## src/rtl/vx_dvstack_unit.sv

```systemverilog
// Per-warp divergence stack: a divergent split pushes an else-path level, joins resume the else path and then pop.
// Define DVSTACK_ERRCHK_EN to get sticky overflow/underflow flags and simulation assertions on those events.
module vx_dvstack_unit #(
  parameter int NUM_WARPS   = 4,
  parameter int NUM_THREADS = 4,
  parameter int PC_BITS     = 30,
  parameter int DEPTH       = 4,
  parameter int NWW         = (NUM_WARPS > 1) ? $clog2(NUM_WARPS) : 1,
  parameter int PTRW        = $clog2(DEPTH + 1)
) (
  input  logic                   clk,
  input  logic                   reset,
  input  logic                   ctl_valid,
  input  logic [NWW-1:0]         ctl_wid,
  input  logic                   split_valid,
  input  logic                   split_is_dvg,
  input  logic [NUM_THREADS-1:0] split_then_tmask,
  input  logic [NUM_THREADS-1:0] split_else_tmask,
  input  logic [PC_BITS-1:0]     split_next_pc,
  input  logic [NUM_THREADS-1:0] split_cur_tmask,
  input  logic                   join_valid,
  input  logic [PTRW-1:0]        join_stack_ptr,
  input  logic [NWW-1:0]         query_wid,
  output logic [PTRW-1:0]        query_ptr,
  output logic                   rsp_valid,
  output logic [NWW-1:0]         rsp_wid,
  output logic [NUM_THREADS-1:0] rsp_tmask,
  output logic [PC_BITS-1:0]     rsp_pc,
  output logic                   rsp_pc_valid,
  output logic                   rsp_noop,
  output logic                   err_overflow,
  output logic                   err_underflow
);

  localparam int LW = (DEPTH > 1) ? $clog2(DEPTH) : 1;

  logic [PTRW-1:0]        ptr_q        [NUM_WARPS];
  logic [DEPTH-1:0]       else_done_q  [NUM_WARPS];
  logic [NUM_THREADS-1:0] orig_tmask_q [NUM_WARPS][DEPTH];
  logic [NUM_THREADS-1:0] else_tmask_q [NUM_WARPS][DEPTH];
  logic [PC_BITS-1:0]     else_pc_q    [NUM_WARPS][DEPTH];

  logic [PTRW-1:0]        cur_ptr;
  logic [LW-1:0]          push_idx;
  logic [LW-1:0]          top_idx;
  logic                   do_split;
  logic                   do_join;
  logic                   push;
  logic                   ovf_evt;
  logic                   unf_evt;
  logic                   join_else;
  logic                   join_pop;
  logic [NUM_THREADS-1:0] nxt_tmask;
  logic [PC_BITS-1:0]     nxt_pc;
  logic                   nxt_pc_valid;
  logic                   nxt_noop;

  assign query_ptr = ptr_q[query_wid];

  // A split wins over a join in the same command; noop responses echo split_cur_tmask as the unchanged mask.
  always_comb begin
    cur_ptr      = ptr_q[ctl_wid];
    push_idx     = LW'(cur_ptr);
    top_idx      = LW'(cur_ptr - PTRW'(1));
    do_split     = ctl_valid & split_valid;
    do_join      = ctl_valid & join_valid & ~split_valid;
    push         = do_split & split_is_dvg & (cur_ptr != PTRW'(DEPTH));
    ovf_evt      = do_split & split_is_dvg & (cur_ptr == PTRW'(DEPTH));
    unf_evt      = do_join & (join_stack_ptr != cur_ptr) & (cur_ptr == '0);
    join_else    = do_join & (join_stack_ptr != cur_ptr) & (cur_ptr != '0)
                   & ~else_done_q[ctl_wid][top_idx];
    join_pop     = do_join & (join_stack_ptr != cur_ptr) & (cur_ptr != '0)
                   & else_done_q[ctl_wid][top_idx];
    nxt_tmask    = split_cur_tmask;
    nxt_pc       = '0;
    nxt_pc_valid = 1'b0;
    nxt_noop     = 1'b1;
    if (push) begin
      nxt_tmask = split_then_tmask;
      nxt_noop  = 1'b0;
    end else if (join_else) begin
      nxt_tmask    = else_tmask_q[ctl_wid][top_idx];
      nxt_pc       = else_pc_q[ctl_wid][top_idx];
      nxt_pc_valid = 1'b1;
      nxt_noop     = 1'b0;
    end else if (join_pop) begin
      nxt_tmask = orig_tmask_q[ctl_wid][top_idx];
      nxt_noop  = 1'b0;
    end
  end

  always_ff @(posedge clk or negedge reset) begin
    if (!reset) begin
      for (int w = 0; w < NUM_WARPS; w++) begin
        ptr_q[w]       <= '0;
        else_done_q[w] <= '0;
      end
    end else begin
      if (push) begin
        ptr_q[ctl_wid]                <= cur_ptr + PTRW'(1);
        else_done_q[ctl_wid][push_idx] <= 1'b0;
      end
      if (join_else) begin
        else_done_q[ctl_wid][top_idx] <= 1'b1;
      end
      if (join_pop) begin
        ptr_q[ctl_wid] <= cur_ptr - PTRW'(1);
      end
    end
  end

  // Level payload is never reset; else_done and ptr alone decide whether it is meaningful.
  always_ff @(posedge clk) begin
    if (push) begin
      orig_tmask_q[ctl_wid][push_idx] <= split_cur_tmask;
      else_tmask_q[ctl_wid][push_idx] <= split_else_tmask;
      else_pc_q[ctl_wid][push_idx]    <= split_next_pc;
    end
  end

  always_ff @(posedge clk or negedge reset) begin
    if (!reset) begin
      rsp_valid    <= 1'b0;
      rsp_wid      <= '0;
      rsp_tmask    <= '0;
      rsp_pc       <= '0;
      rsp_pc_valid <= 1'b0;
      rsp_noop     <= 1'b0;
    end else begin
      rsp_valid    <= ctl_valid & (split_valid | join_valid);
      rsp_wid      <= ctl_wid;
      rsp_tmask    <= nxt_tmask;
      rsp_pc       <= nxt_pc;
      rsp_pc_valid <= nxt_pc_valid;
      rsp_noop     <= nxt_noop;
    end
  end

`ifdef DVSTACK_ERRCHK_EN
  always_ff @(posedge clk or negedge reset) begin
    if (!reset) begin
      err_overflow  <= 1'b0;
      err_underflow <= 1'b0;
    end else begin
      err_overflow  <= err_overflow | ovf_evt;
      err_underflow <= err_underflow | unf_evt;
    end
  end

  always @(posedge clk) begin
    if (reset) begin
      ovf_check: assert (!ovf_evt);
      unf_check: assert (!unf_evt);
    end
  end
`else
  logic unused_err;
  assign unused_err    = ovf_evt | unf_evt;
  assign err_overflow  = 1'b0;
  assign err_underflow = 1'b0;
`endif

endmodule

```

## config.mk

```make
export PLATFORM = ihp-sg13g2
export DESIGN_NAME = vx_dvstack_unit
export DESIGN_NICKNAME = d
export VERILOG_FILES = /design/src/rtl/vx_dvstack_unit.sv
export SDC_FILE = /design/constraint.sdc
export NUM_CORES = 1
export LEC_CHECK = 0
export ABC_AREA = 1
export CAP_MARGIN = 20
export CORE_MARGIN = 20
export CORE_UTILIZATION = 50
export CTS_CLUSTER_SIZE = 8
export DETAILED_ROUTE_END_ITERATION = 8
export DONT_BUFFER_PORTS = 1
export PLACE_DENSITY = 0.73
export SYNTH_ARGS = -nofsm -noshare
export SYNTH_HDL_FRONTEND = slang
export SYNTH_SLANG_ARGS = --single-unit
```

## constraint.sdc

```tcl
create_clock -name clk -period 1.3 [get_ports clk]
set_input_delay 0.065 -clock clk [delete_from_list [all_inputs] [get_ports clk]]
set_output_delay 0.065 -clock clk [all_outputs]
set_load 0.01 [all_outputs]
```

## ihp-sg13g2_excerpts/config.mk

```make
# From ihp-sg13g2/config.mk (excerpt)
# A value set with ?= is a default, which the design's own settings replace.
export DONT_USE_CELLS += \
sg13g2_lgcp_1 \
sg13g2_sighold \
sg13g2_slgcp_1 \
sg13g2_dfrbp_2
export IO_PLACER_V ?= Metal2
export IO_PLACER_H ?= Metal3
export MIN_ROUTING_LAYER    ?= Metal2
export MAX_ROUTING_LAYER    ?= Metal5
```

## ihp-sg13g2_excerpts/tech.lef

```lef
# From ihp-sg13g2/lef/sg13g2_tech.lef (excerpt)
LAYER Metal1
  TYPE ROUTING ;
  DIRECTION HORIZONTAL ;
  PITCH 0.42 ;
  WIDTH 0.16 ;
END Metal1
LAYER Metal2
  TYPE ROUTING ;
  DIRECTION VERTICAL ;
  PITCH 0.48 ;
  WIDTH 0.20 ;
END Metal2
LAYER Metal3
  TYPE ROUTING ;
  DIRECTION HORIZONTAL ;
  PITCH 0.42 ;
  WIDTH 0.20 ;
END Metal3
LAYER Metal4
  TYPE ROUTING ;
  DIRECTION VERTICAL ;
  PITCH 0.48 ;
  WIDTH 0.20 ;
END Metal4
LAYER Metal5
  TYPE ROUTING ;
  DIRECTION HORIZONTAL ;
  PITCH 0.42 ;
  WIDTH 0.20 ;
END Metal5
# From ihp-sg13g2/lef/sg13g2_stdcell.lef (excerpt)
SITE CoreSite
  CLASS CORE ;
  SIZE 0.48 BY 3.78 ;
END CoreSite
```

## ihp-sg13g2_excerpts/setRC.tcl

```tcl
# From ihp-sg13g2/setRC.tcl (excerpt)
# Resistance in kohm and capacitance in pF, per um of wire. Final timing uses extracted values instead.
set_layer_rc -layer Metal2 -resistance 2.53519E-03 -capacitance 1.69121E-04
set_layer_rc -layer Metal3 -resistance 1.54329E-03 -capacitance 1.82832E-04
set_layer_rc -layer Metal4 -resistance 6.31424E-04 -capacitance 1.66454E-04
set_layer_rc -layer Metal5 -resistance 6.84051E-04 -capacitance 8.57431E-05
set_wire_rc -signal -resistance 2.07259E-03 -capacitance 1.73072E-04
set_wire_rc -clock -resistance 2.48603E-03 -capacitance 1.44812E-04
```

## ihp-sg13g2_excerpts/cells.lib

```liberty
/* Parts of the Liberty data used for synthesis and timing (excerpt, values as in the source). It
   holds, for a selection of cell families, the type with the most instances after synthesis (run
   1). It also covers part of the worst setup path after synthesis (run 1). Some of that path's arcs
   have their delay table, with only the index points near the path's slews and loads. Other cells,
   attributes and tables are omitted. */
/* ihp-sg13g2/lib/sg13g2_stdcell_typ_1p20V_25C.lib */
library (sg13g2_stdcell_typ_1p20V_25C) {
  delay_model : table_lookup;
  capacitive_load_unit (1,pf);
  leakage_power_unit : "1pW";
  time_unit : "1ns";
  voltage_unit : "1V";
  nom_temperature : 25;
  nom_voltage : 1.2;
  operating_conditions (sg13g2_stdcell_typ_1p20V_25C) {
    process : 1;
    temperature : 25;
    voltage : 1.2;
  }
  lu_table_template (TIMING_DELAY_7x7ds1) {
    variable_1 : input_net_transition;
    variable_2 : total_output_net_capacitance;
  }
  cell (sg13g2_a21oi_1) {
    area : 9.072;
    pin (Y) {
      direction : "output";
      function : "!((A1*A2)+B1)";
      timing () {
        related_pin : "A2";
        timing_sense : negative_unate;
        timing_type : combinational;
        cell_fall (TIMING_DELAY_7x7ds1) {
          index_1 ("0.0186, 0.0966");
          index_2 ("0.001, 0.0234");
          values ( \
            "0.0437264, 0.138243", \
            "0.0725252, 0.175583" \
          );
        }
      }
    }
    pin (A1) {
      direction : "input";
      capacitance : 0.00301392;
    }
    pin (A2) {
      direction : "input";
      capacitance : 0.00304949;
    }
    pin (B1) {
      direction : "input";
      capacitance : 0.00287829;
    }
  }
  cell (sg13g2_a22oi_1) {
    area : 10.8486;
    cell_leakage_power : 138.865;
    pin (Y) {
      direction : "output";
      function : "!((A1*A2)+(B1*B2))";
    }
    pin (A1) {
      direction : "input";
      capacitance : 0.00310361;
    }
    pin (A2) {
      direction : "input";
      capacitance : 0.00309569;
    }
    pin (B1) {
      direction : "input";
      capacitance : 0.00303787;
    }
    pin (B2) {
      direction : "input";
      capacitance : 0.00301539;
    }
  }
  cell (sg13g2_buf_16) {
    area : 45.36;
    pin (X) {
      direction : "output";
      function : "A";
      timing () {
        related_pin : "A";
        timing_sense : positive_unate;
        timing_type : combinational;
        cell_rise (TIMING_DELAY_7x7ds1) {
          index_1 ("0.0186, 0.0966");
          index_2 ("0.001, 0.3744");
          values ( \
            "0.0559696, 0.129942", \
            "0.09361, 0.168776" \
          );
        }
      }
    }
    pin (A) {
      direction : "input";
      capacitance : 0.0170499;
    }
  }
  cell (sg13g2_dfrbpq_1) {
    area : 48.9888;
    cell_leakage_power : 510.516;
    pin (Q) {
      direction : "output";
      function : "IQ";
    }
    pin (CLK) {
      direction : "input";
      capacitance : 0.00276968;
    }
    pin (D) {
      direction : "input";
      capacitance : 0.00141962;
    }
    pin (RESET_B) {
      direction : "input";
      capacitance : 0.00508666;
    }
    ff (IQ,IQN) {
      clear : "RESET_B'";
      clocked_on : "CLK";
      next_state : "D";
    }
  }
  cell (sg13g2_inv_4) {
    area : 10.8864;
    pin (Y) {
      direction : "output";
      function : "!(A)";
      timing () {
        related_pin : "A";
        timing_sense : negative_unate;
        timing_type : combinational;
        cell_fall (TIMING_DELAY_7x7ds1) {
          index_1 ("0.0186, 0.0966");
          index_2 ("0.001, 0.0936");
          values ( \
            "0.0162646, 0.0721143", \
            "0.0319803, 0.117677" \
          );
        }
      }
    }
    pin (A) {
      direction : "input";
      capacitance : 0.0112211;
    }
  }
  cell (sg13g2_nand2_1) {
    area : 7.2576;
    cell_leakage_power : 81.2456;
    pin (Y) {
      direction : "output";
      function : "!(A*B)";
    }
    pin (A) {
      direction : "input";
      capacitance : 0.00288593;
    }
    pin (B) {
      direction : "input";
      capacitance : 0.00297812;
    }
  }
  cell (sg13g2_nand2_2) {
    area : 10.8864;
    pin (Y) {
      direction : "output";
      function : "!(A*B)";
      timing () {
        related_pin : "A";
        timing_sense : negative_unate;
        timing_type : combinational;
        cell_fall (TIMING_DELAY_7x7ds1) {
          index_1 ("0.0186, 0.0966");
          index_2 ("0.001, 0.0468");
          values ( \
            "0.027759, 0.128487", \
            "0.0486642, 0.169885" \
          );
        }
      }
    }
    pin (A) {
      direction : "input";
      capacitance : 0.00559162;
    }
    pin (B) {
      direction : "input";
      capacitance : 0.00571313;
    }
  }
  cell (sg13g2_nor2_1) {
    area : 7.2576;
    cell_leakage_power : 82.9235;
    pin (Y) {
      direction : "output";
      function : "!(A+B)";
      timing () {
        related_pin : "B";
        timing_sense : negative_unate;
        timing_type : combinational;
        cell_fall (TIMING_DELAY_7x7ds1) {
          index_1 ("0.0186, 0.0966");
          index_2 ("0.001, 0.0234");
          values ( \
            "0.0219387, 0.0737406", \
            "0.0431965, 0.119781" \
          );
        }
      }
    }
    pin (A) {
      direction : "input";
      capacitance : 0.00304068;
    }
    pin (B) {
      direction : "input";
      capacitance : 0.00291906;
    }
  }
}
```

Use of the excerpt's cells after synthesis (run 1)
{ "synth_cell_usage": {"columns": ["cell_type", "count", "total_area_um2"], "rows": [
  ["dfrbpq_1", 675, 33067.4],
  ["nor2_1", 608, 4412.6],
  ["a22oi_1", 362, 3927.2],
  ["a21oi_1", 300, 2721.6],
  ["nand2_1", 210, 1524.1],
  ["buf_16", 51, 2313.4],
  ["nand2_2", 17, 185.1],
  ["inv_4", 5, 54.4],
  ["types not in the excerpt (23)", 840, 10723.1],
  ["total", 3068, 58928.9]
]} }

Worst setup path after synthesis (run 1), arc by arc
Ideal clock, no wire load.
{ "synth_launch": {"path_kind": "flip-flop to flip-flop", "launch_clock_arrival_ns": 0.0000} }
{ "synth_arcs": {"columns": ["cell_type", "arc", "edges", "input_slew_ns", "output_load_pF", "cell_delay_ns", "out_arrival_ns"], "rows": [
  ["dfrbpq_1", "CLK -> Q", "rise -> rise", 0.0000, 0.0092, 0.1711, 0.1711],
  ["nand3_1", "C -> Y", "rise -> fall", 0.0486, 0.0083, 0.1118, 0.2829],
  ["inv_1", "A -> Y", "fall -> rise", 0.0944, 0.0030, 0.0470, 0.3299],
  ["nor2_1", "B -> Y", "rise -> fall", 0.0361, 0.0028, 0.0314, 0.3614],
  ["nand2_1", "A -> Y", "fall -> rise", 0.0316, 0.0146, 0.0674, 0.4288],
  ["nor2_2", "A -> Y", "rise -> fall", 0.0730, 0.0084, 0.0539, 0.4827],
  ["buf_8", "A -> X", "fall -> fall", 0.0346, 0.0338, 0.0823, 0.5650],
  ["nand2_2", "A -> Y", "fall -> rise", 0.0286, 0.0088, 0.0346, 0.5996],
  ["nand2_2", "A -> Y", "rise -> fall", 0.0389, 0.0084, 0.0504, 0.6500],
  ["buf_8", "A -> X", "fall -> fall", 0.0409, 0.0386, 0.0869, 0.7369],
  ["nor2_2", "B -> Y", "fall -> rise", 0.0306, 0.0176, 0.0863, 0.8232],
  ["inv_4", "A -> Y", "rise -> fall", 0.0908, 0.0218, 0.0496, 0.8728],
  ["nor2_2", "B -> Y", "fall -> rise", 0.0347, 0.0087, 0.0598, 0.9325],
  ["buf_8", "A -> X", "rise -> rise", 0.0562, 0.0522, 0.0943, 1.0268],
  ["buf_16", "A -> X", "rise -> rise", 0.0406, 0.0730, 0.0809, 1.1077],
  ["buf_16", "A -> X", "rise -> rise", 0.0328, 0.0586, 0.0743, 1.1820],
  ["a21oi_1", "A2 -> Y", "rise -> fall", 0.0291, 0.0014, 0.0494, 1.2314]
]} }
{ "synth_capture": {"t_arrival_ns": 1.2314, "t_required_ns": 1.1677, "slack_ns": -0.0637} }

==> flow_summary.toml, run 1 <==
[place]
portBuffers = 0
place.detailed.hpwl_um = 90400
globalplace.congestion = 0.477
place_area_um2 = 66000

[clock_tree]
clkTransAtPathRegs_ns = 0.03
clock_sinks = 675
root_buffer = "buf_16"
cts_tree = "built"
htreeDepth = 4
clock_latency_ns = 0.35
clockBufferDepth = 3
cts_buffers = 102

[detailed_routing]
wl_per_cell_um = 35.0
wirelength_um = 151000
detail-route-antenna-nets = 0
via_per_inst = 6.52
vias = 28100
drcViolationCount = 0
drt-initial-drc-count = 2323
dr.pass1.iters = 5

[logic_synthesis]
syn_area_um2 = 58900
synth_cells = 3068
ys_seq_area_frac = 0.561
ys.flop_type = "dfrbpq_1"
ys_warn_count = 1
synth.distinct_cells = 31
syn_area_per_cell_um2 = 19.2
ys_ff_latch = 675

[layout]
register_area_um2 = 33100
final_cell_mix = "dfrbpq_1, tiehi, a21oi_2"
layout_commonest_cell = "dfrbpq_1"
multi_input_area_um2 = 21900
diodes = 0
fin_nets = 4357
design_area_um2 = 81600
syn2layout_area_growth_pct = 38.4
drive_gt1_frac = 0.352
fillers = 4486

[critical_path]
crit_type = "reg -> reg"
arrival_ns = 1.82
r2r_end = "else_pc_q[1][107]"
reg2reg_depth = 15
cp-end-kind = "flip-flop"
crit_required_ns = 1.51
worstPathMaxFanout = 7
r2r_slack_ns = -0.31
cp-start-kind = "flip-flop"
r2r-start = "ptr_q[4]"

[timing]
post-route-min-period_ns = 1.61
hold_viol = 0
max_slew_margin = 0.875
drv_slew = 0
worst_pin_slew_ns = 0.314
rsz0062_at_grt = "true"
tns_ns = -109.52
clock.fmax_mhz = 620
setup_ws_ns = -0.313
setup_viol = 672
timing.final.crit_share = 1.24
drv_fanout = 4
fin_worst_skew_ns = 0.0105

[pwr]
swShare = 0.230
p_int_mw = 57.6
p_per_area_nw_per_um2 = 917
power_switching_mw = 17.2
ir_drop_v = 0.0131
leakage_nw = 3170
clockPowerShare = 0.258
seqPwrFrac = 0.564
pwr-share-comb = 0.178

[hold_path]
min_path_cells = 5
hp-start = "ctl_wid[0]"
hold_class = "in -> reg"
holdPathEnd = "else_done_q[12]"

[status]
violations = "max-fanout violations, negative setup slack"
status = "finished, violations left"

[global_routing]
grt_first_pass_wirelength_um = 199000
grt_usage = 0.115
grt_max_degree = 68
antenna_found_initial = 0
grt_overflow = 0
grt_pass1_vias = 26400

[floorplanning]
io_pins = 99
die_h_um = 383
core_area_um2 = 117000
std_cell_rows = 90
die_w_um = 383
dieArea_um2 = 147000
start_util = 0.506
nWellTaps = 0

[job]
maxCapViolations = 0
stage by stage:
step                hold slack, ns  total power [mW]  cells  utilization  setup WS [ns]
floorplan                   0.0972              47.6   3676            -        -0.0315
global placement             0.102              50.9   3988        0.566         -0.417
detailed placement           0.101              51.6   3989        0.566         -0.416
CTS                         -0.205              72.3   4214        0.662         -0.172
global route                0.0400              77.0   4312        0.700         -0.388
finish                       0.103              74.8   4312        0.700         -0.313
power groups by stage:
| stage | logic [mW] | registers (mW) | clock network (mW) |
|---|---|---|---|
| 4_1_cts | 11.5 | 41.6 | 19.1 |
| 6_report | 13.3 | 42.2 | 19.3 |
| 3_5_place_dp | 10.0 | 41.5 | 0 |
| 3_3_place_gp | 9.57 | 41.3 | 0 |
| 2_1_floorplan | 7.10 | 40.5 | 0 |
| 5_1_grt | 14.4 | 42.6 | 20.0 |
registers in the layout (all words and copies together), names as in the netlist:
signal / cells
else_done_q: 16
else_pc_q: 480
else_tmask_q: 64
orig_tmask_q: 64
ptr_q: 12
rsp_noop: 1
rsp_pc: 30
rsp_pc_valid: 1
rsp_tmask: 4
rsp_valid: 1
rsp_wid: 2
cell usage after synthesis, types with 21 or more instances:
master	instances	area share
a21oi_1	300	0.046
a21oi_2	353	0.087
a22oi_1	362	0.067
buf_1	64	0.0079
buf_16	51	0.039
buf_2	64	0.0099
buf_4	21	0.0052
buf_8	89	0.036
dfrbpq_1	675	0.56
inv_1	65	0.0060
nand2_1	210	0.026
nand3_1	33	0.0051
nor2_1	608	0.075
nor2_2	27	0.0050
nor2b_1	26	0.0040
o21ai_1	57	0.0088
repair_timing:
| action | CTS | global route |
|---|---|---|
| endpoints found under the hold margin | 200 | 53 |
| endpoints found under the setup margin | 666 | 672 |
| resized for setup | 559 | 409 |
| hold buffers | 46 | 6 |
| pin swaps | 26 | 34 |
| setup buffers | 66 | 100 |
routing by layer:
metal	track usage	up-vias	wire length, um
Metal5	0	-	187
Metal4	0.00835	20	13700
Metal2	0.288	13400	77800
Metal1	-	13100	-
Metal3	0.175	1604	59200
cell type report:
cell class	instances	share of cell area
clock buffer	114	0.0634
inverter	76	0.00581
multi-input combinational	2026	0.268
sequential	675	0.405
tie	610	0.0543
timing repair buffer	811	0.203
cells by family after synthesis:
family	count (synthesis)	share of synthesized area
xor gates and xnor gates	3	0.000739
AOI/OAI and AO/OA	1080	0.210
buffers and inverters	365	0.106
and+or+nand+nor	943	0.122
other	2	0.000246
DFF	675	0.561
how the worst max path moves through the flow:
| stage | startpoint | endpoint | slack [ns] | depth (start not counted) |
|---|---|---|---|---|
| floorplan | ptr_q[7] | else_pc_q[3][28] | -0.03 | 16 |
| global placement | ctl_wid[0] | rsp_pc[15] | -0.42 | 11 |
| detailed placement | ctl_wid[0] | rsp_pc[15] | -0.42 | 11 |
| CTS | ptr_q[3] | else_pc_q[0][77] | -0.17 | 13 |
| global route | ptr_q[4] | else_tmask_q[1][13] | -0.39 | 13 |
| finish | ptr_q[4] | else_pc_q[1][107] | -0.31 | 15 |
worst max-delay path, stage by stage (launching register included):
cell      delay [ns]
dfrbpq_2        0.19
buf_2           0.08
nand3_1         0.05
nand2_1         0.06
nor2_2          0.11
buf_2           0.12
nand2_2         0.13
buf_1           0.12
nor2_2          0.07
nand2_2         0.07
buf_8           0.11
buf_16          0.10
buf_16          0.08
buf_16          0.07
nand2_2         0.04
o21ai_1         0.08
(Power assumes the default switching activity.)
==> run 2, diff against run 1 <==
--- a/config.mk
+++ b/config.mk
@@ -12,7 +12,7 @@
 export CTS_CLUSTER_SIZE = 8
 export DETAILED_ROUTE_END_ITERATION = 8
 export DONT_BUFFER_PORTS = 1
-export PLACE_DENSITY = 0.73
+export PLACE_DENSITY = 0.7
 export SYNTH_ARGS = -nofsm -noshare
 export SYNTH_HDL_FRONTEND = slang
 export SYNTH_SLANG_ARGS = --single-unit
==> constraint.sdc (replaced) <==
create_clock -name clk -period 1.8 [get_ports clk]
set_input_delay 0.09 -clock clk [delete_from_list [all_inputs] [get_ports clk]]
set_output_delay 0.09 -clock clk [all_outputs]
set_load 0.01 [all_outputs]
==> run 2 against run 1 <==
The flow finishes with violations (max-fanout violations). Clock skew down 0.0019 ns. Clock power down 28%. Register-to-register slack better by 0.40 ns. Setup slack better by 0.40 ns. Utilization down 12 points. Combinational power down 50%. Final area down 16%. Final cell count down 6.4%. Hold slack worse by 0.043 ns. Routed wire length down 20%. Critical path type unchanged. Largest power group unchanged. Highest routed layer unchanged.
==> flow_summary.toml, run 2 (synthesized netlist as in run 1, its figures left out) <==
[global_routing]
grt_usage = 0.105
grt_pass1_vias = 24800
grt_use_metal2 = 0.251
grt_busiest_layer = "Metal2"
grt_overflow = 0
metal3_usage = 0.173
grt_first_pass_wirelength_um = 182000
grt_max_degree = 45
metal4_usage = 0.00432
antenna_found_initial = 0

[clock_tree]
htreeDepth = 4
cts_tree = "built"
clock_sinks = 675
clockBufferDepth = 3
cts_buffers = 102
clkTransAtPathRegs_ns = 0.03
root_buffer = "buf_16"
clock_latency_ns = 0.35

[place]
place_area_um2 = 61900
dp_slack_ns = 0.0176
globalplace.congestion = 0.475
portBuffers = 0
place.detailed.hpwl_um = 87900

[timing]
drv_slew = 0
drv_fanout = 1
setup_ws_ns = 0.0858
fin_worst_skew_ns = 0.00860
rsz0062_at_grt = "true"
hold_viol = 0
setup_viol = 0
timing.final.crit_share = 0.952
max_slew_margin = 0.825
clock.fmax_mhz = 583
worst_pin_slew_ns = 0.439
post-route-min-period_ns = 1.71

[layout]
largest_reg_flops = 480
final_cell_mix = "dfrbpq_1, tiehi, nor2_1"
diodes = 0
drive_gt1_frac = 0.177
syn2layout_area_growth_pct = 15.6
layout_commonest_cell = "dfrbpq_1"
fin_nets = 4083
fillers = 6010
design_area_um2 = 68200
top_register = "else_pc_q"
top_regs = "else_pc_q x480, else_tmask_q x64, orig_tmask_q x64"

[job]
maxCapViolations = 0

[floorplanning]
die_w_um = 383
die_h_um = 383
std_cell_rows = 90
start_util = 0.506
nWellTaps = 0
dieArea_um2 = 147000
io_pins = 99
core_area_um2 = 117000

[detailed_routing]
metal4_length_um = 4980
metal2_length_um = 61600
via_per_inst = 6.05
dr.pass1.iters = 5
wirelength_um = 121000
drt-initial-drc-count = 1266
detail-route-antenna-nets = 0
wl_per_cell_um = 30.1
dr_wl_metal3_um = 54700
vias = 24400
drcViolationCount = 0

[hold_path]
holdPathEnd = "else_done_q[7]"
hold_class = "in -> reg"
min_path_cells = 4
hp-start = "ctl_wid[1]"

[critical_path]
worstPathMaxFanout = 8
cp-start-kind = "flip-flop"
reg2reg_depth = 13
crit_type = "reg -> reg"
cp-end-kind = "flip-flop"
r2r-start = "ptr_q[10]"
r2r_slack_ns = 0.09
arrival_ns = 1.91
r2r_end = "rsp_pc[8]"
crit_required_ns = 2.00

[status]
status = "finished, violations left"
violations = "max-fanout violations"

[pwr]
seqPwrFrac = 0.593
clockPowerShare = 0.274
p_per_area_nw_per_um2 = 739
leakage_nw = 3490
p_int_mw = 39.9
pwr-share-comb = 0.133
power_switching_mw = 10.5
ir_drop_v = 0.00919
swShare = 0.208
run 2: cell types whose count changed in the layout (fill, tap and decap cells not counted), moves of 22 or more:
cell,before,now
a21oi_1,193,300
nand2_1,182,210
buf_16,316,114
buf_1,322,299
nand2_2,45,17
buf_2,85,119
nor2_2,424,28
a21oi_2,460,353
nor2_1,211,607
buf_8,141,35
buf_4,12,34
run 2: worst max path at each step:
stage / startpoint / endpoint / slack, ns
after floorplan: ctl_wid[0] / else_pc_q[3][28] / 0.42
after detailed placement: ctl_wid[1] / rsp_pc[7] / 0.02
after global routing: ptr_q[7] / else_pc_q[2][62] / -0.02
after global placement: ptr_q[7] / else_pc_q[3][51] / 0.07
final: ptr_q[10] / rsp_pc[8] / 0.09
after CTS: ptr_q[7] / else_pc_q[1][43] / 0.02
run 2: metrics by stage:
stage	total power, mW	setup TNS (ns)	std cells	util	hold slack, ns
2_1_floorplan	34.4	0	3676	-	0.122
3_3_place_gp	36.1	0	3857	0.531	0.126
3_5_place_dp	36.5	0	3857	0.531	0.128
4_1_cts	50.3	0	4021	0.582	0.00747
5_1_grt	52.2	-0.185	4038	0.585	0.0153
6_report	50.4	0	4038	0.585	0.0599
run 2: worst max-delay path: stages, from the launching register on:
cell and delay [ns]:
dfrbpq_1 0.22, inv_1 0.05, nor3_1 0.09, nor2_1 0.06, nand2_1 0.09, nor2_2 0.08, buf_8 0.09, nand2_1 0.03
nand2_1 0.06, nand2b_2 0.14, nor2_2 0.08, buf_1 0.19, buf_2 0.20, and2_1 0.19
run 2: layout make-up:
class                      instances  area [um2]  area share
clock buffer                     114        5170      0.0759
timing repair buffer             537        5390      0.0790
tie                              610        4430      0.0650
multi-input combinational       2026       19600       0.288
sequential                       675       33100       0.485
inverter                          76         463     0.00679
run 2: power by group through the flow:
stage	registers (mW)	logic [mW]	clock network, mW
after CTS	29.9	6.61	13.8
after floorplan	29.3	5.12	0
after global placement	29.9	6.18	0
after detailed placement	30.0	6.45	0
final	29.9	6.70	13.8
after global routing	30.3	7.53	14.4
run 2: timing repair:
| action | in CTS | in global routing |
|---|---|---|
| gates resized for setup | 0 | 31 |
| setup buffers | 0 | 9 |
| endpoints found under the hold margin | 166 | 0 |
| hold buffers | 50 | 0 |
| endpoints found under the setup margin | 0 | 322 |
run 2: layer usage:
layer   part of all wire  vias up
Metal5           0.00064        -
Metal2              0.51    11400
Metal1                 -    12400
Metal3              0.45      589
Metal4             0.041       11
